This design was run with modified .lib files in place of the original ASAP7 PDK's. Gate delays, capacitances and power were changed (see the excerpt below), so these are not the results of the original ASAP7. The PDK's .lef, .gds and wire RC files are unchanged.

==> config.mk <==
export PLATFORM = asap7
export DESIGN_NAME = serial_adder_flat
export DESIGN_NICKNAME = d
export VERILOG_FILES = /design/src/rtl/serial_adder_if.sv /design/src/rtl/serial_adder.sv /design/src/flat_wrapper.sv
export SDC_FILE = /design/constraint.sdc
export NUM_CORES = 1
export LEC_CHECK = 0
export BC_NLDM_LIB_FILES = /design/modified/asap7sc7p5t_AO_RVT_FF_nldm_211120.lib /design/modified/asap7sc7p5t_INVBUF_RVT_FF_nldm_220122.lib /design/modified/asap7sc7p5t_OA_RVT_FF_nldm_211120.lib /design/modified/asap7sc7p5t_SIMPLE_RVT_FF_nldm_211120.lib /design/modified/asap7sc7p5t_SEQ_RVT_FF_nldm_220123.lib
export BUFFER_PORTS_ARGS = -buffer_cell BUFx2_ASAP7_75t_R
export CAP_MARGIN = 20
export CELL_PAD_IN_SITES_DETAIL_PLACEMENT = 1
export CELL_PAD_IN_SITES_GLOBAL_PLACEMENT = 1
export CORE_MARGIN = 1
export CORE_UTILIZATION = 47
export CORNER = BC
export CTS_CLUSTER_SIZE = 10
export DETAILED_ROUTE_END_ITERATION = 16
export GPL_TIMING_DRIVEN = 1
export PLACE_DENSITY_LB_ADDON = 0.1
export SLEW_MARGIN = 0
export SYNTH_ARGS = -nofsm -noshare
export SYNTH_HDL_FRONTEND = slang
export SYNTH_SLANG_ARGS = --single-unit
==> constraint.sdc <==
# times in ps, capacitances in fF
create_clock -name clk -period 290 [get_ports clk]
set_clock_uncertainty 15 [all_clocks]
set_input_delay 14.5 -clock clk [delete_from_list [all_inputs] [get_ports clk]]
set_output_delay 14.5 -clock clk [all_outputs]
set_load 0.5 [all_outputs]
==> src/rtl/serial_adder_if.sv <==
// Start/busy/done handshake and operand/result bus for the bit-serial adder.
interface serial_adder_if #(
  parameter int unsigned WIDTH = 8
);
  logic             start;
  logic [WIDTH-1:0] a;
  logic [WIDTH-1:0] b;
  logic             busy;
  logic             done;
  logic [WIDTH-1:0] sum;
  logic             cout;

  modport master (
    output start, a, b,
    input  busy, done, sum, cout
  );

  modport slave (
    input  start, a, b,
    output busy, done, sum, cout
  );
endinterface

==> src/rtl/serial_adder.sv <==
// Bit-serial LSB-first adder: a full adder built from two half adders and an OR,
// one carry flip-flop, and shift registers for operands and result.
module serial_adder #(
  parameter int unsigned WIDTH = 8
) (
  input  logic         clk,
  input  logic         rst_n,
  serial_adder_if.slave bus
);
  localparam int unsigned CW = $clog2(WIDTH);

  typedef enum logic [1:0] {S_IDLE, S_RUN, S_DONE} state_t;

  state_t           r_state;
  logic [WIDTH-1:0] r_sa;
  logic [WIDTH-1:0] r_sb;
  logic [WIDTH-1:0] r_res;
  logic             r_carry;
  logic [CW-1:0]    r_cnt;
  logic [WIDTH-1:0] r_sum;
  logic             r_cout;
  logic             r_busy;
  logic             r_done;

  logic             w_s1;
  logic             w_c1;
  logic             w_bit;
  logic             w_c2;
  logic             w_cnext;
  logic [WIDTH-1:0] w_res_next;
  logic             w_last;

  // Full adder on the current LSBs: HA1(SA0,SB0) then HA2(s1,carry)
  assign w_s1       = r_sa[0] ^ r_sb[0];
  assign w_c1       = r_sa[0] & r_sb[0];
  assign w_bit      = w_s1 ^ r_carry;
  assign w_c2       = w_s1 & r_carry;
  assign w_cnext    = w_c1 | w_c2;
  assign w_res_next = {w_bit, r_res[WIDTH-1:1]};
  assign w_last     = (r_cnt == CW'(WIDTH - 1));

  always_ff @(posedge clk or negedge rst_n) begin
    if (!rst_n) begin
      r_state <= S_IDLE;
      r_sa    <= '0;
      r_sb    <= '0;
      r_res   <= '0;
      r_carry <= 1'b0;
      r_cnt   <= '0;
      r_sum   <= '0;
      r_cout  <= 1'b0;
      r_busy  <= 1'b0;
      r_done  <= 1'b0;
    end else begin
      r_done <= 1'b0;
      case (r_state)
        S_IDLE, S_DONE: begin
          if (bus.start) begin
            r_sa    <= bus.a;
            r_sb    <= bus.b;
            r_carry <= 1'b0;
            r_cnt   <= '0;
            r_busy  <= 1'b1;
            r_state <= S_RUN;
          end else begin
            r_state <= S_IDLE;
          end
        end
        S_RUN: begin
          r_sa    <= {1'b0, r_sa[WIDTH-1:1]};
          r_sb    <= {1'b0, r_sb[WIDTH-1:1]};
          r_res   <= w_res_next;
          r_carry <= w_cnext;
          r_cnt   <= r_cnt + CW'(1);
          // Last bit: publish the completed result including this edge's MSB
          if (w_last) begin
            r_sum   <= w_res_next;
            r_cout  <= w_cnext;
            r_busy  <= 1'b0;
            r_done  <= 1'b1;
            r_state <= S_DONE;
          end
        end
        default: begin
          r_busy  <= 1'b0;
          r_state <= S_IDLE;
        end
      endcase
    end
  end

  assign bus.busy = r_busy;
  assign bus.done = r_done;
  assign bus.sum  = r_sum;
  assign bus.cout = r_cout;
endmodule

==> src/flat_wrapper.sv <==
// flat-port wrapper written by rule: the top's interface ports become plain ports
module serial_adder_flat 
#(
  parameter int unsigned WIDTH = 8
)
  (clk, rst_n, bus_start, bus_a, bus_b, bus_busy, bus_done, bus_sum, bus_cout);
  serial_adder_if #(.WIDTH(WIDTH)) bus_i ();
  input  logic clk;
  input  logic rst_n;
  input wire logic [$bits(bus_i.start)-1:0] bus_start;
  input wire logic [$bits(bus_i.a)-1:0] bus_a;
  input wire logic [$bits(bus_i.b)-1:0] bus_b;
  output wire logic [$bits(bus_i.busy)-1:0] bus_busy;
  output wire logic [$bits(bus_i.done)-1:0] bus_done;
  output wire logic [$bits(bus_i.sum)-1:0] bus_sum;
  output wire logic [$bits(bus_i.cout)-1:0] bus_cout;
  assign bus_i.start = bus_start;
  assign bus_i.a = bus_a;
  assign bus_i.b = bus_b;
  assign bus_busy = bus_i.busy;
  assign bus_done = bus_i.done;
  assign bus_sum = bus_i.sum;
  assign bus_cout = bus_i.cout;
  serial_adder #(.WIDTH(WIDTH)) u_core (.clk(clk), .rst_n(rst_n), .bus(bus_i));
endmodule
==> asap7_excerpts/config.mk <==
# From asap7/config.mk (excerpt)
# The design's config.mk overrides what is set with ?=.
export DONT_USE_CELLS          = *x1p*_ASAP7* *xp*_ASAP7*
export DONT_USE_CELLS          += SDF* ICG*
export PLACE_DENSITY ?= 0.60
export MIN_ROUTING_LAYER       ?= M2
export MIN_CLK_ROUTING_LAYER   ?= M4
export MAX_ROUTING_LAYER       ?= M7
==> asap7_excerpts/tech.lef <==
# From asap7/lef/asap7_tech_1x_201209.lef (excerpt)
LAYER M2
  TYPE ROUTING ;
  DIRECTION HORIZONTAL ;
  WIDTH 0.018 ;
  PITCH 0.045 0.036 ;
END M2
LAYER M3
  TYPE ROUTING ;
  DIRECTION VERTICAL ;
  PITCH 0.036 ;
  WIDTH 0.018 ;
END M3
LAYER M4
  TYPE ROUTING ;
  DIRECTION HORIZONTAL ;
  PITCH 0.048 ;
  WIDTH 0.024 ;
END M4
LAYER M5
  TYPE ROUTING ;
  DIRECTION VERTICAL ;
  PITCH 0.048 ;
  WIDTH 0.024 ;
END M5
LAYER M6
  TYPE ROUTING ;
  DIRECTION HORIZONTAL ;
  PITCH 0.064 ;
  WIDTH 0.032 ;
END M6
LAYER M7
  TYPE ROUTING ;
  DIRECTION VERTICAL ;
  PITCH 0.064 ;
  WIDTH 0.032 ;
  TYPE ROUTING ;
  DIRECTION VERTICAL ;
END M7
# From asap7/lef/asap7sc7p5t_28_R_1x_220121a.lef (excerpt)
SITE asap7sc7p5t
  CLASS CORE ;
  SIZE 0.054 BY 0.270 ;
END asap7sc7p5t
==> asap7_excerpts/setRC.tcl <==
# From asap7/setRC.tcl (excerpt)
# Resistance in kohm and capacitance in fF, per um of wire. Final timing uses extracted values instead.
set_layer_rc -layer M2 -resistance 4.62311E-02 -capacitance 1.84542E-01
set_layer_rc -layer M3 -resistance 3.63251E-02 -capacitance 1.53955E-01
set_layer_rc -layer M4 -resistance 2.03083E-02 -capacitance 1.89434E-01
set_layer_rc -layer M5 -resistance 1.93005E-02 -capacitance 1.71593E-01
set_layer_rc -layer M6 -resistance 1.18619E-02 -capacitance 1.76146E-01
set_layer_rc -layer M7 -resistance 1.25311E-02 -capacitance 1.47030E-01
set_wire_rc -signal -resistance 3.23151E-02 -capacitance 1.73323E-01
set_wire_rc -clock -resistance 5.13971E-02 -capacitance 1.44549E-01
==> asap7_excerpts/modified/cells.lib <==
/* modified .lib (not the original values) */
/* Excerpt of the modified library that the flow read. It holds, for a selection of cell families,
   the type with the most total area after synthesis (run 1). It also covers part of the worst setup
   path after layout (run 1). Delay tables are given for some arcs of that path, cut to the rows and
   columns near its slews and loads. Further tables are examples, with their first few index points
   only. All files have the units and conditions of the first. Other cells, attributes and tables
   are omitted. */
/* /design/modified/asap7sc7p5t_AO_RVT_FF_nldm_211120.lib (modified) */
library (asap7sc7p5t_AO_RVT_FF_nldm_211120) {
  delay_model : table_lookup;
  capacitive_load_unit (1,ff);
  leakage_power_unit : "1pW";
  time_unit : "1ps";
  voltage_unit : "1V";
  nom_voltage : 0.77;
  lu_table_template (delay_template_7x7_x1) {
    variable_1 : input_net_transition;
    variable_2 : total_output_net_capacitance;
  }
  power_lut_template (power_template_7x7_x1) {
    variable_1 : input_transition_time;
    variable_2 : total_output_net_capacitance;
  }
  cell (AO221x1_ASAP7_75t_R) {
    area : 0.1458;
    leakage_power () {
      value : 54.3439;
    }
    pin (Y) {
      direction : output;
      function : "(A1 * A2) + (B1 * B2) + (C)";
      internal_power () {
        related_pin : "C";
        when : "(!A1 * !A2 * !B1 * !B2)";
        rise_power (power_template_7x7_x1) {
          index_1 ("5, 10, 20");
          index_2 ("0.72, 1.44");
          values ( \
            "0.152364, 0.158467", \
            "0.147894, 0.153712", \
            "0.14324, 0.145837" \
          );
        }
      }
    }
    pin (A1) {
      direction : input;
      capacitance : 0.629278;
      rise_capacitance : 0.620256;
      fall_capacitance : 0.629278;
    }
    pin (A2) {
      direction : input;
      capacitance : 0.588254;
      rise_capacitance : 0.584842;
      fall_capacitance : 0.588254;
    }
    pin (B1) {
      direction : input;
      capacitance : 0.684522;
      rise_capacitance : 0.684505;
      fall_capacitance : 0.684522;
    }
    pin (B2) {
      direction : input;
      capacitance : 0.645103;
      rise_capacitance : 0.645103;
      fall_capacitance : 0.639013;
    }
    pin (C) {
      direction : input;
      capacitance : 0.641294;
      rise_capacitance : 0.632026;
      fall_capacitance : 0.641294;
    }
  }
  cell (AOI21x1_ASAP7_75t_R) {
    area : 0.11664;
    pin (Y) {
      direction : output;
      function : "(!A1 * !B) + (!A2 * !B)";
      timing () {
        related_pin : "A2";
        timing_sense : negative_unate;
        timing_type : combinational;
        cell_rise (delay_template_7x7_x1) {
          index_1 ("20, 40, 80, 160");
          index_2 ("0.72, 1.44");
          values ( \
            "14.7125, 17.7435", \
            "18.3298, 22.0018", \
            "23.6332, 28.2808", \
            "31.8371, 37.7239" \
          );
        }
      }
    }
    pin (A1) {
      direction : input;
      capacitance : 1.48775;
      rise_capacitance : 1.46794;
      fall_capacitance : 1.48775;
    }
    pin (A2) {
      direction : input;
      capacitance : 1.30772;
      rise_capacitance : 1.30661;
      fall_capacitance : 1.30772;
    }
    pin (B) {
      direction : input;
      capacitance : 1.48994;
      rise_capacitance : 1.48994;
      fall_capacitance : 1.48696;
    }
  }
}
/* /design/modified/asap7sc7p5t_INVBUF_RVT_FF_nldm_220122.lib (modified) */
library (asap7sc7p5t_INVBUF_RVT_FF_nldm_211120) {
  lu_table_template (delay_template_7x7_x1) {
    variable_1 : input_net_transition;
    variable_2 : total_output_net_capacitance;
  }
  cell (BUFx2_ASAP7_75t_R) {
    area : 0.0729;
    leakage_power () {
      value : 88.7182;
    }
    pin (Y) {
      direction : output;
      function : "A";
    }
    pin (A) {
      direction : input;
      capacitance : 0.588583;
      rise_capacitance : 0.588583;
      fall_capacitance : 0.58824;
    }
  }
  cell (BUFx3_ASAP7_75t_R) {
    area : 0.08748;
    pin (Y) {
      direction : output;
      function : "A";
      timing () {
        related_pin : "A";
        timing_sense : positive_unate;
        timing_type : combinational;
        cell_rise (delay_template_7x7_x1) {
          index_1 ("20, 40");
          index_2 ("5.76, 11.52, 23.04");
          values ( \
            "23.8614, 30.0204, 42.0567", \
            "28.1508, 34.4178, 46.4007" \
          );
        }
      }
    }
    pin (A) {
      direction : input;
      capacitance : 0.707383;
      rise_capacitance : 0.707233;
      fall_capacitance : 0.707383;
    }
  }
  cell (INVx1_ASAP7_75t_R) {
    area : 0.04374;
    leakage_power () {
      value : 35.8778;
    }
    pin (Y) {
      direction : output;
      function : "!A";
      timing () {
        related_pin : "A";
        timing_sense : negative_unate;
        timing_type : combinational;
        cell_rise (delay_template_7x7_x1) {
          index_1 ("20, 40, 80, 160");
          index_2 ("2.88, 5.76, 11.52");
          values ( \
            "14.6276, 21.5469, 35.2276", \
            "19.511, 27.8538, 41.7514", \
            "26.2635, 37.495, 54.3211", \
            "35.5434, 50.8686, 73.3431" \
          );
        }
      }
    }
    pin (A) {
      direction : input;
      capacitance : 0.758925;
      rise_capacitance : 0.758883;
      fall_capacitance : 0.758925;
    }
  }
}
/* /design/modified/asap7sc7p5t_OA_RVT_FF_nldm_211120.lib (modified) */
library (asap7sc7p5t_OA_RVT_FF_nldm_211120) {
  lu_table_template (delay_template_7x7_x1) {
    variable_1 : input_net_transition;
    variable_2 : total_output_net_capacitance;
  }
  cell (OA31x2_ASAP7_75t_R) {
    area : 0.2187;
    leakage_power () {
      value : 112.411;
    }
    pin (Y) {
      direction : output;
      function : "(A1 * B1) + (A2 * B1) + (A3 * B1)";
      timing () {
        related_pin : "A1";
        timing_sense : positive_unate;
        timing_type : combinational;
        cell_rise (delay_template_7x7_x1) {
          index_1 ("5, 10, 20");
          index_2 ("1.44, 2.88, 5.76");
          values ( \
            "18.7355, 21.2193, 25.3757", \
            "19.9142, 22.4069, 26.5563", \
            "22.548, 25.0286, 29.1602" \
          );
        }
      }
    }
    pin (A1) {
      direction : input;
      capacitance : 1.182;
      rise_capacitance : 1.16006;
      fall_capacitance : 1.182;
    }
    pin (A2) {
      direction : input;
      capacitance : 1.18721;
      rise_capacitance : 1.16796;
      fall_capacitance : 1.18721;
    }
    pin (A3) {
      direction : input;
      capacitance : 1.40201;
      rise_capacitance : 1.40201;
      fall_capacitance : 1.40009;
    }
    pin (B1) {
      direction : input;
      capacitance : 0.672958;
      rise_capacitance : 0.672958;
      fall_capacitance : 0.663854;
    }
  }
}
/* /design/modified/asap7sc7p5t_SIMPLE_RVT_FF_nldm_211120.lib (modified) */
library (asap7sc7p5t_SIMPLE_RVT_FF_nldm_250407) {
  lu_table_template (delay_template_7x7) {
    variable_1 : input_net_transition;
    variable_2 : total_output_net_capacitance;
  }
  power_lut_template (power_template_7x7) {
    variable_1 : input_transition_time;
    variable_2 : total_output_net_capacitance;
  }
  cell (AND3x1_ASAP7_75t_R) {
    area : 0.08748;
    cell_leakage_power : 36.7549;
    leakage_power () {
      value : 36.7549;
    }
    pin (Y) {
      direction : output;
      function : "(A * B * C)";
      timing () {
        related_pin : "A";
        timing_sense : positive_unate;
        timing_type : combinational;
        cell_rise (delay_template_7x7) {
          index_1 ("5, 10");
          index_2 ("0.72, 1.44, 2.88");
          values ( \
            "15.2327, 17.7084, 21.9358", \
            "16.4471, 18.909, 23.1298" \
          );
        }
      }
      internal_power () {
        related_pin : "C";
        rise_power (power_template_7x7) {
          index_1 ("5, 10");
          index_2 ("0.72, 1.44");
          values ( \
            "0.449035, 0.461229", \
            "0.435794, 0.447857" \
          );
        }
      }
    }
    pin (A) {
      direction : input;
      capacitance : 0.823186;
      rise_capacitance : 0.822052;
      fall_capacitance : 0.823186;
    }
    pin (B) {
      direction : input;
      capacitance : 0.771683;
      rise_capacitance : 0.771683;
      fall_capacitance : 0.757608;
    }
    pin (C) {
      direction : input;
      capacitance : 0.813225;
      rise_capacitance : 0.813225;
      fall_capacitance : 0.798182;
    }
  }
  cell (FAx1_ASAP7_75t_R) {
    area : 0.20412;
    cell_leakage_power : 152.702;
    leakage_power () {
      value : 152.702;
    }
    pin (CON) {
      direction : output;
      function : "(!A * !B) + (!A * !CI) + (!B * !CI)";
      timing () {
        related_pin : "A";
        timing_sense : negative_unate;
        timing_type : combinational;
        cell_rise (delay_template_7x7) {
          index_1 ("5, 10, 20");
          index_2 ("0.72, 1.44");
          values ( \
            "22.0524, 27.9868", \
            "24.1786, 30.133", \
            "28.0681, 34.0222" \
          );
        }
      }
    }
    pin (SN) {
      direction : output;
      function : "(A * B * !CI) + (A * !B * CI) + (!A * B * CI) + (!A * !B * !CI)";
    }
    pin (A) {
      direction : input;
      capacitance : 2.18631;
      rise_capacitance : 2.18631;
      fall_capacitance : 2.1843;
    }
    pin (B) {
      direction : input;
      capacitance : 2.39892;
      rise_capacitance : 2.39542;
      fall_capacitance : 2.39892;
    }
    pin (CI) {
      direction : input;
      capacitance : 1.76688;
      rise_capacitance : 1.76447;
      fall_capacitance : 1.76688;
    }
  }
  cell (NAND2x1_ASAP7_75t_R) {
    area : 0.08748;
    cell_leakage_power : 62.7996;
    leakage_power () {
      value : 62.7996;
    }
    pin (Y) {
      direction : output;
      function : "(!A) + (!B)";
      timing () {
        related_pin : "B";
        timing_sense : negative_unate;
        timing_type : combinational;
        cell_fall (delay_template_7x7) {
          index_1 ("40, 80, 160");
          index_2 ("2.88, 5.76, 11.52");
          values ( \
            "21.7381, 31.7108, 47.2452", \
            "26.9581, 40.298, 60.5337", \
            "32.5164, 50.3671, 77.3573" \
          );
        }
      }
    }
    pin (A) {
      direction : input;
      capacitance : 1.11135;
      rise_capacitance : 1.11135;
      fall_capacitance : 1.07667;
    }
    pin (B) {
      direction : input;
      capacitance : 1.11297;
      rise_capacitance : 1.11131;
      fall_capacitance : 1.11297;
    }
  }
  cell (NOR3x1_ASAP7_75t_R) {
    area : 0.16038;
    cell_leakage_power : 32.0012;
    leakage_power () {
      value : 32.0012;
    }
    pin (Y) {
      direction : output;
      function : "(!A * !B * !C)";
      timing () {
        related_pin : "A";
        timing_sense : negative_unate;
        timing_type : combinational;
        cell_rise (delay_template_7x7) {
          index_1 ("5, 10, 20");
          index_2 ("0.72, 1.44");
          values ( \
            "7.72794, 10.1056", \
            "9.29747, 11.707", \
            "11.2804, 14.4523" \
          );
        }
      }
    }
    pin (A) {
      direction : input;
      capacitance : 1.57875;
      rise_capacitance : 1.57875;
      fall_capacitance : 1.57357;
    }
    pin (B) {
      direction : input;
      capacitance : 1.53614;
      rise_capacitance : 1.48194;
      fall_capacitance : 1.53614;
    }
    pin (C) {
      direction : input;
      capacitance : 1.49292;
      rise_capacitance : 1.43283;
      fall_capacitance : 1.49292;
    }
  }
  cell (OR3x2_ASAP7_75t_R) {
    area : 0.10206;
    cell_leakage_power : 113.578;
    leakage_power () {
      value : 113.578;
    }
    pin (Y) {
      direction : output;
      function : "(A) + (B) + (C)";
      timing () {
        related_pin : "A";
        timing_sense : positive_unate;
        timing_type : combinational;
        cell_rise (delay_template_7x7) {
          index_1 ("5, 10");
          index_2 ("1.44, 2.88");
          values ( \
            "17.2409, 20.5681", \
            "19.5293, 22.853" \
          );
        }
      }
    }
    pin (A) {
      direction : input;
      capacitance : 0.615297;
      rise_capacitance : 0.615297;
      fall_capacitance : 0.614324;
    }
    pin (B) {
      direction : input;
      capacitance : 0.576346;
      rise_capacitance : 0.565214;
      fall_capacitance : 0.576346;
    }
    pin (C) {
      direction : input;
      capacitance : 0.604804;
      rise_capacitance : 0.592546;
      fall_capacitance : 0.604804;
    }
  }
  cell (TIEHIx1_ASAP7_75t_R) {
    area : 0.04374;
    cell_leakage_power : 0.536205;
    leakage_power () {
      value : 0.536205;
    }
    pin (H) {
      direction : output;
      function : "1";
    }
  }
}
/* /design/modified/asap7sc7p5t_SEQ_RVT_FF_nldm_220123.lib (modified) */
library (asap7sc7p5t_SEQ_RVT_FF_nldm_220123) {
  lu_table_template (delay_template_7x7) {
    variable_1 : input_net_transition;
    variable_2 : total_output_net_capacitance;
  }
  power_lut_template (passive_power_template_7x1) {
    variable_1 : input_transition_time;
  }
  cell (DFFASRHQNx1_ASAP7_75t_R) {
    area : 0.37908;
    leakage_power () {
      value : 167.79;
    }
    pin (QN) {
      direction : output;
      function : "IQN";
      timing () {
        related_pin : "CLK";
        timing_sense : non_unate;
        timing_type : rising_edge;
        cell_fall (delay_template_7x7) {
          index_1 ("10, 20, 40");
          index_2 ("2.88, 5.76");
          values ( \
            "79.203, 94.9968", \
            "83.8025, 99.5972", \
            "90.5882, 106.396" \
          );
        }
      }
    }
    pin (CLK) {
      direction : input;
      capacitance : 0.483026;
      rise_capacitance : 0.483026;
      fall_capacitance : 0.48284;
      internal_power () {
        when : "(!D * !RESETN * !SETN * !QN)";
        rise_power (passive_power_template_7x1) {
          index_1 ("5, 10");
          values ( \
            "0.337845, 0.332957" \
          );
        }
      }
    }
    pin (D) {
      direction : input;
      capacitance : 0.598492;
      rise_capacitance : 0.598492;
      fall_capacitance : 0.595691;
    }
    pin (RESETN) {
      direction : input;
      capacitance : 0.770793;
      rise_capacitance : 0.770793;
      fall_capacitance : 0.768291;
    }
    pin (SETN) {
      direction : input;
      capacitance : 1.11788;
      rise_capacitance : 1.11563;
      fall_capacitance : 1.11788;
    }
    ff (IQN,IQNN) {
      clear : "!SETN";
      clocked_on : "CLK";
      next_state : "!D";
      preset : "!RESETN";
    }
  }
}
The following results are with the modified .lib, not the original.
; After elaboration in Yosys (flattened, before gate mapping)
; Index checks and enable logic that the tools add are counted.
; Widths: inputs -> output; s select.
[classes]
add_sub_neg = 1
mul = 0
div = 0
magnitude_cmp = 0
n_eq_ne = 5
n_shift = 0
mux = 16
n_bitwise = 5
n_reduce_logical = 6
[ops]
columns = cell, count
row1 = $pmux 8 s2, 2
row2 = $mux 8, 2
row3 = $mux 1, 6
row4 = $pmux 3 s2, 1
row5 = $reduce_and 2->1, 3
row6 = $pmux 1 s2, 2
row7 = $pmux 2 s2, 1
row8 = $add 3x1->3 const B, 1
row9 = $eq 3x3->1 const B, 1
row10 = $mux 3, 1
row11 = $and 1x1->1, 2
row12 = $eq 2x1->1 const B, 1
row13 = $eq 2x2->1 const B, 1
row14 = $logic_not 2->1, 1
row15 = $mux 2, 1
row16 = $ne 2x1->1 const B, 1
row17 = $ne 2x2->1 const B, 1
row18 = $reduce_bool 2->1, 1
row19 = $reduce_or 2->1, 1
row20 = $xor 1x1->1, 2
row21 = $or 1x1->1, 1
[totals]
reg_bits = 41
latchBits = 0
ramBits = 0
rom_bits = 0
in_bits = 19
output_inout_bits = 11
word_cells = 43
n_memories = 0

; Depth between registers and ports, before layout
; Gate-level depths: netlist (run 1).
[logic_depth]
depth_word = 4
depth_mapped = 5
ltp_nobuf = 4

; Worst setup path before layout (run 1)
; Ideal clock, no wire load.
[synth_path]
path_type = register to register
from = register u_core.r_cnt[2]
to = register u_core.r_cout, in the netlist u_core.bus.cout
setup_time_ps = 25.7
arrival_ps = 216.8
required_time_ps = 249.3
setup_slack_ps = 32.5
stages_incl_launch_ff = 5
path_buffers = 1
synth_period_minus_slack_ps = 257.5
cell_sequence = DFFASRHQNx1 -> OR3x2 -> OR3x2 -> BUFx6f -> AOI21x1
[synth_via]
elab_chain_cells = 2
[synth_rtl]
columns = element, line
row1 = start: declaration, serial_adder.sv:19  ; logic [CW-1:0] r_cnt;
row2 = start signal: assignment, serial_adder.sv:74  ; r_cnt <= r_cnt + CW'(1);
row3 = $eq 3x3->1, serial_adder.sv:40  ; assign w_last = (r_cnt == CW'(WIDTH - 1));
row4 = $reduce_and 2->1 (no source line), -
row5 = end signal: assignment, serial_adder.sv:78  ; r_cout <= w_cnext;
row6 = end: declaration, serial_adder.sv:21  ; logic r_cout;
; No other way between the ends.
; A chain may end at the register's enable or synchronous reset.

; Final worst setup path (run 1)
[layout_path]
from = register u_core.r_state[0]
to = register u_core.r_res[2]
[layout_via]
elab_chain_cells = 1
[layout_rtl]
columns = element, line
row1 = start: declaration, serial_adder.sv:14  ; state_t r_state;
row2 = start signal: assignment, serial_adder.sv:44  ; r_state <= S_IDLE;
row3 = start signal: assignment, serial_adder.sv:64  ; r_state <= S_RUN;
row4 = start signal: assignment, serial_adder.sv:66  ; r_state <= S_IDLE;
row5 = $eq 2x1->1, serial_adder.sv:56  ; case (r_state)
row6 = end signal: assignment, serial_adder.sv:72  ; r_res <= w_res_next;
row7 = end: declaration, serial_adder.sv:17  ; logic [WIDTH-1:0] r_res;
; No other way between the ends.

; Cells and area after synthesis (run 1), for the excerpt's cell types
[synth_cells_by_type]
columns = lib_cell, count, area_um2
row1 = DFFASRHQNx1, 40, 15.163
row2 = AO221x1, 14, 2.041
row3 = AOI21x1, 17, 1.983
row4 = AND3x1, 22, 1.925
row5 = INVx1, 36, 1.575
row6 = BUFx2, 11, 0.802
row7 = OA31x2, 2, 0.437
row8 = FAx1, 1, 0.204
row9 = OR3x2, 2, 0.204
row10 = NOR3x1, 1, 0.160
row11 = NAND2x1, 1, 0.087
row12 = TIEHIx1, 1, 0.044
row13 = other types (9), 26, 3.062
row14 = all cells, 174, 27.687

; Worst setup path after layout (run 1), arc by arc
; Loads are pin plus wire capacitance. Wire resistance can move a delay away from a plain table lookup.
[layout_path_start]
path_type = register to register
launch_clk_at_ps = 48.8
[layout_path_arcs]
columns = lib_cell, arc, edges, input_wire_delay_ps, input_transition_ps, fanout, load_cap_fF, arc_delay_ps
row1 = DFFASRHQNx1, CLK -> QN, rise -> fall, 0.0, 34.9, 5, 4.01, 94.9
row2 = INVx1, A -> Y, fall -> rise, 0.1, 54.9, 4, 3.76, 24.8
row3 = BUFx3, A -> Y, rise -> rise, 0.4, 32.4, 21, 20.05, 41.0
row4 = NAND2x1, B -> Y, rise -> fall, 1.3, 53.2, 7, 9.94, 46.6
row5 = AOI21x1, A2 -> Y, fall -> rise, 0.7, 71.6, 1, 0.79, 23.0
[layout_capture]
arrival_ps = 281.6
required_time_ps = 300.8
setup_slack_ps = 19.2

The following results are with the modified .lib, not the original.
==> out/metrics.cfg, run 1 <==
[worst_hold_path]
hold_path.startpoint=bus_a[7]
whs_path_depth=5
hp-class=in2reg
holdPathEnd=u_core.r_sa[7]$_DFFE_PN0P_

[synth]
yosys.area.top_type=DFFASRHQNx1
synth_area_leaders=DFFASRHQNx1 55%, AO221x1 7.4%, AOI21x1 7.2%
syn_inst=174
postSynthRegisterBits=40
synth_cell_types=21
post-synth-top-area-fraction_pct=54.8
yosys_warnings=1
postSynthAreaPerCell_um2=0.159
syn_area_um2=27.7
yosysSeqAreaShare_pct=54.8

[sta]
slew_viol_final=0
hold_viol_final=0
setup_slack_ps=19.2
tightest_slew_ps=144
setup_viol=0
fin_tns_setup_ps=0
fin_crit_ps=271
grt_setup_unrepaired=no
slew_headroom_pct=55.0
fin_crit_sh_pct=93.4
max_clock_freq_mhz=3690
hold_slack_ps=7.10

[final_layout]
final_cells=352
fin_util_pct=64.1
syn2layout_area_growth_pct=33.2
drive_gt1_share_pct=36.5
nNetsFinal=315
n_antenna_cell=0
mostFrequentLayoutCells=88 x BUFx2, 40 x DFFASRHQNx1, 40 x TIEHIx1
fin_area_um2=36.9
final_common_cell=BUFx2

[critical_path]
worstSetupPathType=reg2reg
crit_required_ps=301
worst-r2r-setup-slack_ps=19
reg2reg_depth=4
worst-path-max-fanout=21
crit_start=u_core.r_state[0]$_DFFE_PN0P_
crit_arrival_ps=282
startpoint_type=flop
reg2reg_from=u_core.r_state[0]$_DFFE_PN0P_
endpoint_kind=flop
rr_endpoint=u_core.r_res[2]$_DFFE_PN0P_

[outcome]
status=completed

[placed_design]
placed_area_um2=32.5
io_buffers=29
dp_slack_ps=32.0
dpl.cell_count=291
post-dp-hpwl_um=380
gp_congestion=0.523

[grt]
gr-total-overflow=0
grt_max_degree=41
m2_usage_pct=19.7
first_global_vias=2102
m4_usage_pct=2.97
m3_usage_pct=19.6
track_usage_pct=9.15
grt_most_used_layer=M2
grt_pass1_wl_mm=1.04

[power]
p_leak_nw=13.6
power_mw=1.08
ir_drop_mv=6.43
powerDensity_mw_per_mm2=29200

[drt]
wl_um=642
wl_per_cell_um=1.82
detail_route.vias_per_cell=5.97
vias=2100
drc=0
antenna_left=0
first_pass_iters=4
drtIter0Drc=53

[clock_network]
htree_levels=2
clk_latency_ps=49
clkSinkCount=40
clock_path_buffers=2
cts_inserted_buffers=5
postCtsResizedCells=0
cts-root-buf=BUFx2
cts_tree=built
clk_pin_slew_ps=35

[floorplanning]
die-area_um2=93.6
die_h_um=9.68
rows=28
pin_count=30
coreArea_um2=57.6
start_util_pct=48.1
die_x_um=9.68

[run]
max_cap_violations=0

[worst max-delay path, cell delays in order, from the launching register on]
cell and delay, ps:
DFFASRHQNx1 95, INVx1 25, BUFx3 41, NAND2x1 47
AOI21x1 23
[worst max-delay path by stage]
stage	endpoint	slack, ps	cells after the start
floorplan	u_core.bus.cout$_DFFE_PN0P_	32	4
finish	u_core.r_res[2]$_DFFE_PN0P_	19	4
detailed placement	u_core.r_res[7]$_DFFE_PN0P_	32	4
CTS	u_core.r_res[3]$_DFFE_PN0P_	25	4
global route	u_core.r_res[2]$_DFFE_PN0P_	13	4
global placement	u_core.r_res[1]$_DFFE_PN0P_	39	4
[cell type report]
cell class | instances | area, µm²
clock buffers | 6 | 0.437
clock inverters | 2 | 0.131
fillers | 448 | 20.7
inverters | 36 | 1.57
multi-input cells | 82 | 9.52
flip-flops and latches | 40 | 15.2
well taps | 56 | 1.63
tie cells | 40 | 1.75
repair buffers | 90 | 6.68
[registers in the layout, indices dropped and copies added (netlist names)]
register	cells
u_core.r_res	7
u_core.bus.sum	8
u_core.bus.done	1
u_core.r_sa	8
u_core.r_sb	8
u_core.r_carry	1
u_core.bus.cout	1
u_core.bus.busy	1
u_core.r_cnt	3
u_core.r_state	2
[routing by layer]
metal / routed length [µm] / up-vias
M2: 216 / 1145
M3: 348 / 141
M1: - / 794
M7: 0 / -
M6: 0 / 0
M4: 63 / 20
M5: 15 / 0
[Yosys cell counts (all sizes together)]
cell type,n
AOI21,17
AND3,22
AO21,3
DFFASRHQN,40
AND4,9
AND2,2
INV,36
TIEHI,1
AO32,3
NOR2,1
OA211,1
AO31,2
OA21,1
NOR3,1
OA31,2
NAND2,1
OR3,2
BUF,15
AO221,14
FA,1
[power breakdown]
group / leakage, nW / switching [mW] / internal [mW]
clock: 0.356 / 0.0706 / 0.0364
combinational: 9.11 / 0.276 / 0.276
sequential: 4.13 / 0.0695 / 0.348
[what timing repair did]
action,4_1_cts,5_1_grt
hold buffers,53,0
hold endpoints to repair,57,0
setup buffers,0,0
[kinds of logic (layout without fill, tap and decap cells)]
logic type / count (synthesis) / in the layout / share of synthesized area (%)
flip-flops: 40 / 40 / 54.8
adder cells (fa/ha/maj): 1 / 1 / 0.737
AND/OR/NAND/NOR: 38 / 38 / 12.8
buffers and inverters: 51 / 134 / 10.7
AO/OA/AOI/OAI: 43 / 43 / 20.8
other: 1 / 40 / 0.158
(Power assumes the default switching activity.)
==> inputs of run 2 (changes only) <==
CORE_UTILIZATION = 50   (was 47)
clock period = 320 ps   (was 290 ps; I/O delays follow)
The following results are with the modified .lib, not the original.
==> run 2 against run 1 <==
- cell area down 0.63%
- register-to-register slack better by 12 ps
- total power down 9.7%
- fmax down 6.3%
- combinational power down 9.2%
==> out/metrics.cfg, run 2 (synthesized netlist as in run 1, its figures left out) <==
[outcome]
status=completed  ; unchanged

[final_layout]
mostFrequentLayoutCells=87 x BUFx2, 40 x DFFASRHQNx1, 40 x TIEHIx1  ; was 88 x BUFx2, 40 x DFFASRHQNx1, 40 x TIEHIx1
syn2layout_area_growth_pct=32.4  ; was 33.2%
n_antenna_cell=0  ; unchanged
final_common_cell=BUFx2  ; unchanged
drive_gt1_share_pct=35.8  ; was 36.5%
fin_area_um2=36.7  ; was 36.9 µm²
final_cells=347  ; was 352
nNetsFinal=313  ; was 315

[drt]
vias=2205  ; was 2,100
wl_per_cell_um=1.94  ; was 1.82 µm
first_pass_iters=4  ; unchanged
wl_um=674  ; was 642 µm
antenna_left=0  ; unchanged
drc=0  ; unchanged
detail_route.vias_per_cell=6.35  ; was 5.97
drtIter0Drc=68  ; was 53

[power]
ir_drop_mv=6.08  ; was 6.43 mV
powerDensity_mw_per_mm2=26500  ; was 29,200 mW/mm²
p_leak_nw=13.5  ; was 13.6 nW

[floorplanning]
pin_count=30  ; unchanged
rows=27  ; was 28
start_util_pct=51.3  ; was 48.1%
die_x_um=9.44  ; was 9.68 µm
coreArea_um2=53.9  ; was 57.6 µm²
die_h_um=9.44  ; was 9.68 µm
die-area_um2=89.1  ; was 93.6 µm²

[clock_network]
clkSinkCount=40  ; unchanged
postCtsHoldBufs=51  ; was 53
clk_pin_slew_ps=31  ; was 35 ps
cts_setup_buffers=0  ; unchanged
postCtsResizedCells=0  ; unchanged
cts_tree=built  ; unchanged
cts-root-buf=BUFx2  ; unchanged
clock_path_buffers=2  ; unchanged
clk_latency_ps=47  ; was 49 ps
cts_inserted_buffers=5  ; unchanged
htree_levels=2  ; unchanged

[placed_design]
gp_congestion=0.514  ; was 0.523
io_buffers=29  ; unchanged
dpl.cell_count=288  ; was 291
placed_area_um2=32.4  ; was 32.5 µm²
post-dp-hpwl_um=371  ; was 380 µm

[sta]
tightest_slew_ps=155  ; was 144 ps
grt_setup_unrepaired=no  ; unchanged
fin_tns_setup_ps=0  ; unchanged
hold_viol_final=0  ; unchanged
fin_crit_sh_pct=90.3  ; was 93.4%
setup_viol=0  ; unchanged
fin_crit_ps=289  ; was 271 ps
max_clock_freq_mhz=3460  ; was 3690 MHz
slew_viol_final=0  ; unchanged
slew_headroom_pct=51.7  ; was 55.0%

[critical_path]
crit_family=simple AND/OR/NAND/NOR gates  ; was flip-flops
crit_required_ps=328  ; was 301 ps
crit_arrival_ps=298  ; was 282 ps
cpPeakStageDelay_ps=97  ; was 95 ps
crit_path_top_delay_cell=DFFASRHQNx1  ; unchanged
rr_endpoint=u_core.bus.cout$_DFFE_PN0P_  ; was u_core.r_res[2]$_DFFE_PN0P_
worst-r2r-setup-slack_ps=31  ; was 19 ps
worst-path-max-fanout=11  ; was 21
reg2reg_depth=3  ; was 4
worstSetupPathType=reg2reg  ; unchanged
reg2reg_from=u_core.r_cnt[2]$_DFFE_PN0P_  ; was u_core.r_state[0]$_DFFE_PN0P_
worstPathCellList=OR3x2 -> OR3x2 -> AOI21x1  ; was INVx1 -> BUFx3 -> NAND2x1 -> AOI21x1
critical_path_buf_inv_count=0  ; was 2
startpoint_type=flop  ; unchanged
crit_top_cell=OR3x2
path_depth=3  ; was 4
endpoint_kind=flop  ; unchanged

[grt]
gr-total-overflow=0  ; unchanged
track_usage_pct=9.70  ; was 9.15%
grt_pass1_wl_mm=1.08  ; was 1.04 mm
first_global_vias=2161  ; was 2,102
grt_max_degree=41  ; unchanged

[worst_hold_path]
whs_path_depth=3  ; was 5
hold_path.startpoint=bus_start  ; was bus_a[7]
hp-class=in2reg  ; unchanged
holdPathEnd=u_core.bus.busy$_DFFE_PN0P_  ; was u_core.r_sa[7]$_DFFE_PN0P_

[run]
max_cap_violations=0  ; unchanged

-- run 2: cell types whose count changed in the layout (fill, tap and decap cells not counted) --
| cell | previous run | this run |
|---|---|---|
| INVx3 | 1 | 0 |
| BUFx6f | 0 | 1 |
| BUFx3 | 8 | 6 |
| BUFx2 | 88 | 87 |
-- run 2: routing by layer --
metal / up-vias / track usage [%] / wire length, µm
M7: - / 0 / 0
M6: 0 / 0 / 0
M5: 0 / 2.08 / 15
M4: 16 / 2.54 / 61
M3: 165 / 22.8 / 386
M2: 1235 / 19.3 / 210
M1: 789 / - / -
-- run 2: layout make-up --
| class | instances | area (µm²) |
|---|---|---|
| clock buffer | 6 | 0.437 |
| clock inverter | 1 | 0.0583 |
| fill | 425 | 17.3 |
| inverter | 36 | 1.57 |
| multi-input combinational | 82 | 9.52 |
| sequential | 40 | 15.2 |
| tap | 54 | 1.57 |
| tie | 40 | 1.75 |
| timing repair buffer | 88 | 6.58 |
-- run 2: worst max-delay path by stage --
| stage | from | end | slack (ps) |
|---|---|---|---|
| after detailed placement | u_core.r_cnt[2]$_DFFE_PN0P_ | u_core.bus.sum[3]$_DFFE_PN0P_ | 42 |
| after floorplan | u_core.r_cnt[2]$_DFFE_PN0P_ | u_core.bus.cout$_DFFE_PN0P_ | 62 |
| final | u_core.r_cnt[2]$_DFFE_PN0P_ | u_core.bus.cout$_DFFE_PN0P_ | 31 |
| after CTS | u_core.r_cnt[2]$_DFFE_PN0P_ | u_core.bus.sum[7]$_DFFE_PN0P_ | 37 |
| after global routing | u_core.r_cnt[2]$_DFFE_PN0P_ | u_core.bus.cout$_DFFE_PN0P_ | 27 |
| after global placement | u_core.r_cnt[2]$_DFFE_PN0P_ | u_core.bus.sum[7]$_DFFE_PN0P_ | 48 |
-- run 2: worst register-to-register path, stage delays in order, from the launching register on --
cell,delay (ps)
DFFASRHQNx1,97
OR3x2,59
OR3x2,69
AOI21x1,27
-- run 2: report_power, final --
group	switching, mW	internal (mW)	total [mW]	leakage (nW)
Sequential	0.0669	0.316	0.383	4.13
Combinational	0.252	0.250	0.502	9.07
Clock	0.0592	0.0297	0.0889	0.302
Total	0.378	0.595	0.973	13.5
-- run 2: stage by stage --
step	utilization, %	total power, mW	hold slack [ps]	setup slack [ps]
after floorplan	-	0.789	-26.7	62.5
after global routing	68.0	1.00	0.870	26.9
after global placement	60.0	0.838	17.6	47.7
after CTS	67.8	0.958	0.344	36.6
final	68.0	0.973	2.71	30.9
after detailed placement	60.0	0.851	18.2	42.1
==> inputs of run 3 (changes only) <==
CORE_MARGIN = 1.5   (was 1)
PLACE_DENSITY = 0.87   (was unset)
PLACE_DENSITY_LB_ADDON = unset   (was 0.1)
The following results are with the modified .lib, not the original.
==> run 3 against run 2 <==
- register-to-register slack better by 2 ps
- critical endpoint is now u_core.bus.sum[0]$_DFFE_PN0P_
- largest cell class unchanged
- count of clock-buffer cells in the layout stayed put
- routed wire length is 2.7% higher
==> out/metrics.cfg, run 3 (synthesized netlist as in run 1, its figures left out) <==
[clock_network]
clock_path_buffers=2  ; unchanged
clkSinkCount=40  ; unchanged
postCtsResizedCells=0  ; unchanged
cts-root-buf=BUFx2  ; unchanged
htree_levels=2  ; unchanged
clk_pin_slew_ps=32  ; was 31 ps
cts_tree=built  ; unchanged
cts_inserted_buffers=5  ; unchanged
clk_latency_ps=48  ; was 47 ps

[final_layout]
syn2layout_area_growth_pct=32.4  ; unchanged
fin_util_pct=68.0  ; unchanged
nNetsFinal=313  ; unchanged
fin_area_um2=36.7  ; unchanged
final_cells=348  ; was 347
final_common_cell=BUFx2  ; unchanged
drive_gt1_share_pct=36.1  ; was 35.8%
mostFrequentLayoutCells=88 x BUFx2, 40 x DFFASRHQNx1, 40 x TIEHIx1  ; was 87 x BUFx2, 40 x DFFASRHQNx1, 40 x TIEHIx1
n_antenna_cell=0  ; unchanged

[critical_path]
crit_arrival_ps=298  ; about the same
startpoint_type=flop  ; unchanged
reg2reg_depth=3  ; unchanged
endpoint_kind=flop  ; unchanged
worstSetupPathType=reg2reg  ; unchanged
worst-path-max-fanout=11  ; unchanged
crit_required_ps=331  ; was 328 ps

[run]
max_cap_violations=0  ; unchanged

[placed_design]
io_buffers=29  ; unchanged
dp_slack_ps=43.7  ; was 42.1 ps
dpl.cell_count=287  ; was 288
post-dp-hpwl_um=343  ; was 371 µm
gp_congestion=0.519  ; was 0.514
placed_area_um2=32.2  ; was 32.4 µm²

[grt]
grt_pass1_wl_mm=1.07  ; was 1.08 mm
gr-total-overflow=0  ; unchanged
first_global_vias=2126  ; was 2,161
track_usage_pct=7.91  ; was 9.70%
grt_max_degree=41  ; unchanged

[sta]
tightest_slew_ps=152  ; was 155 ps
grt_setup_unrepaired=no  ; unchanged
setup_viol=0  ; unchanged
slew_headroom_pct=52.6  ; was 51.7%
hold_slack_ps=6.97  ; was 2.71 ps
fin_crit_sh_pct=89.9  ; was 90.3%
max_clock_freq_mhz=3480  ; was 3460 MHz
fin_crit_ps=288  ; was 289 ps
hold_viol_final=0  ; unchanged
fin_tns_setup_ps=0  ; unchanged
slew_viol_final=0  ; unchanged
setup_slack_ps=32.5  ; was 30.9 ps

[drt]
wl_per_cell_um=1.99  ; was 1.94 µm
vias=2184  ; was 2,205
wl_m2_um=201  ; was 210 µm
wl_m3_um=394  ; was 386 µm
antenna_left=0  ; unchanged
first_pass_iters=4  ; unchanged
wl_m4_um=62  ; was 61 µm
drc=0  ; unchanged
drtIter0Drc=44  ; was 68
wl_um=692  ; was 674 µm
detail_route.vias_per_cell=6.28  ; was 6.35

[floorplanning]
pin_count=30  ; unchanged
die_h_um=10.4  ; was 9.44 µm
start_util_pct=51.3  ; unchanged
die_x_um=10.4  ; was 9.44 µm
coreArea_um2=53.9  ; unchanged
die-area_um2=109  ; was 89.1 µm²
rows=27  ; unchanged

[power]
powerDensity_mw_per_mm2=26600  ; was 26,500 mW/mm²
p_leak_nw=13.4  ; was 13.5 nW
power_uw=975  ; was 973 µW
ir_drop_mv=6.32  ; was 6.08 mV

[worst_hold_path]
hp-class=in2async  ; was in2reg

[outcome]
status=completed  ; unchanged

==> run 3: worst paths after layout <==
check | from | to | slack, ps
min in group clk | bus_b[7] | u_core.r_sb[7]$_DFFE_PN0P_ | 11
setup / recovery | u_core.r_cnt[2]$_DFFE_PN0P_ | u_core.bus.sum[0]$_DFFE_PN0P_ | 32
hold / removal | rst_n | u_core.r_sa[5]$_DFFE_PN0P_ | 7
setup reg to reg | u_core.r_cnt[2]$_DFFE_PN0P_ | u_core.bus.sum[0]$_DFFE_PN0P_ | 32
hold reg to reg | u_core.bus.sum[6]$_DFFE_PN0P_ | u_core.bus.sum[6]$_DFFE_PN0P_ | 51
max in group asynchronous | rst_n | u_core.r_res[5]$_DFFE_PN0P_ | 237
==> run 3: metal layers <==
metal	up-vias	track usage (%)	part of all wire (%)
M7	-	0	0
M6	0	0	0
M5	2	2.87	4.8
M4	31	2.37	9.0
M3	142	18.4	57
M2	1219	14.5	29
M1	790	-	-
==> run 3: power breakdown <==
part           total (mW)  internal [mW]  leakage [nW]  switching (mW)
Combinational       0.497          0.246          8.89           0.251
Clock              0.0963         0.0330         0.356          0.0632
Sequential          0.382          0.316          4.13          0.0659
==> run 3: final cells by class <==
cell class	count	area, µm²
fill	443	17.3
clock inverter	2	0.131
tap	54	1.57
tie	40	1.75
timing repair buffer	88	6.50
sequential	40	15.2
inverter	36	1.57
clock buffer	6	0.437
multi-input combinational	82	9.52
==> run 3: worst max-delay path, cell delays in order (launching register included) <==
cell	delay, ps
DFFASRHQNx1	98
OR3x2	58
OR3x2	69
AOI21x1	23
==> run 3: what timing repair did <==
item	4_1_cts	5_1_grt
setup buffers	0	0
hold buffers	52	1
setup endpoints to repair	0	0
hold endpoints to repair	57	2
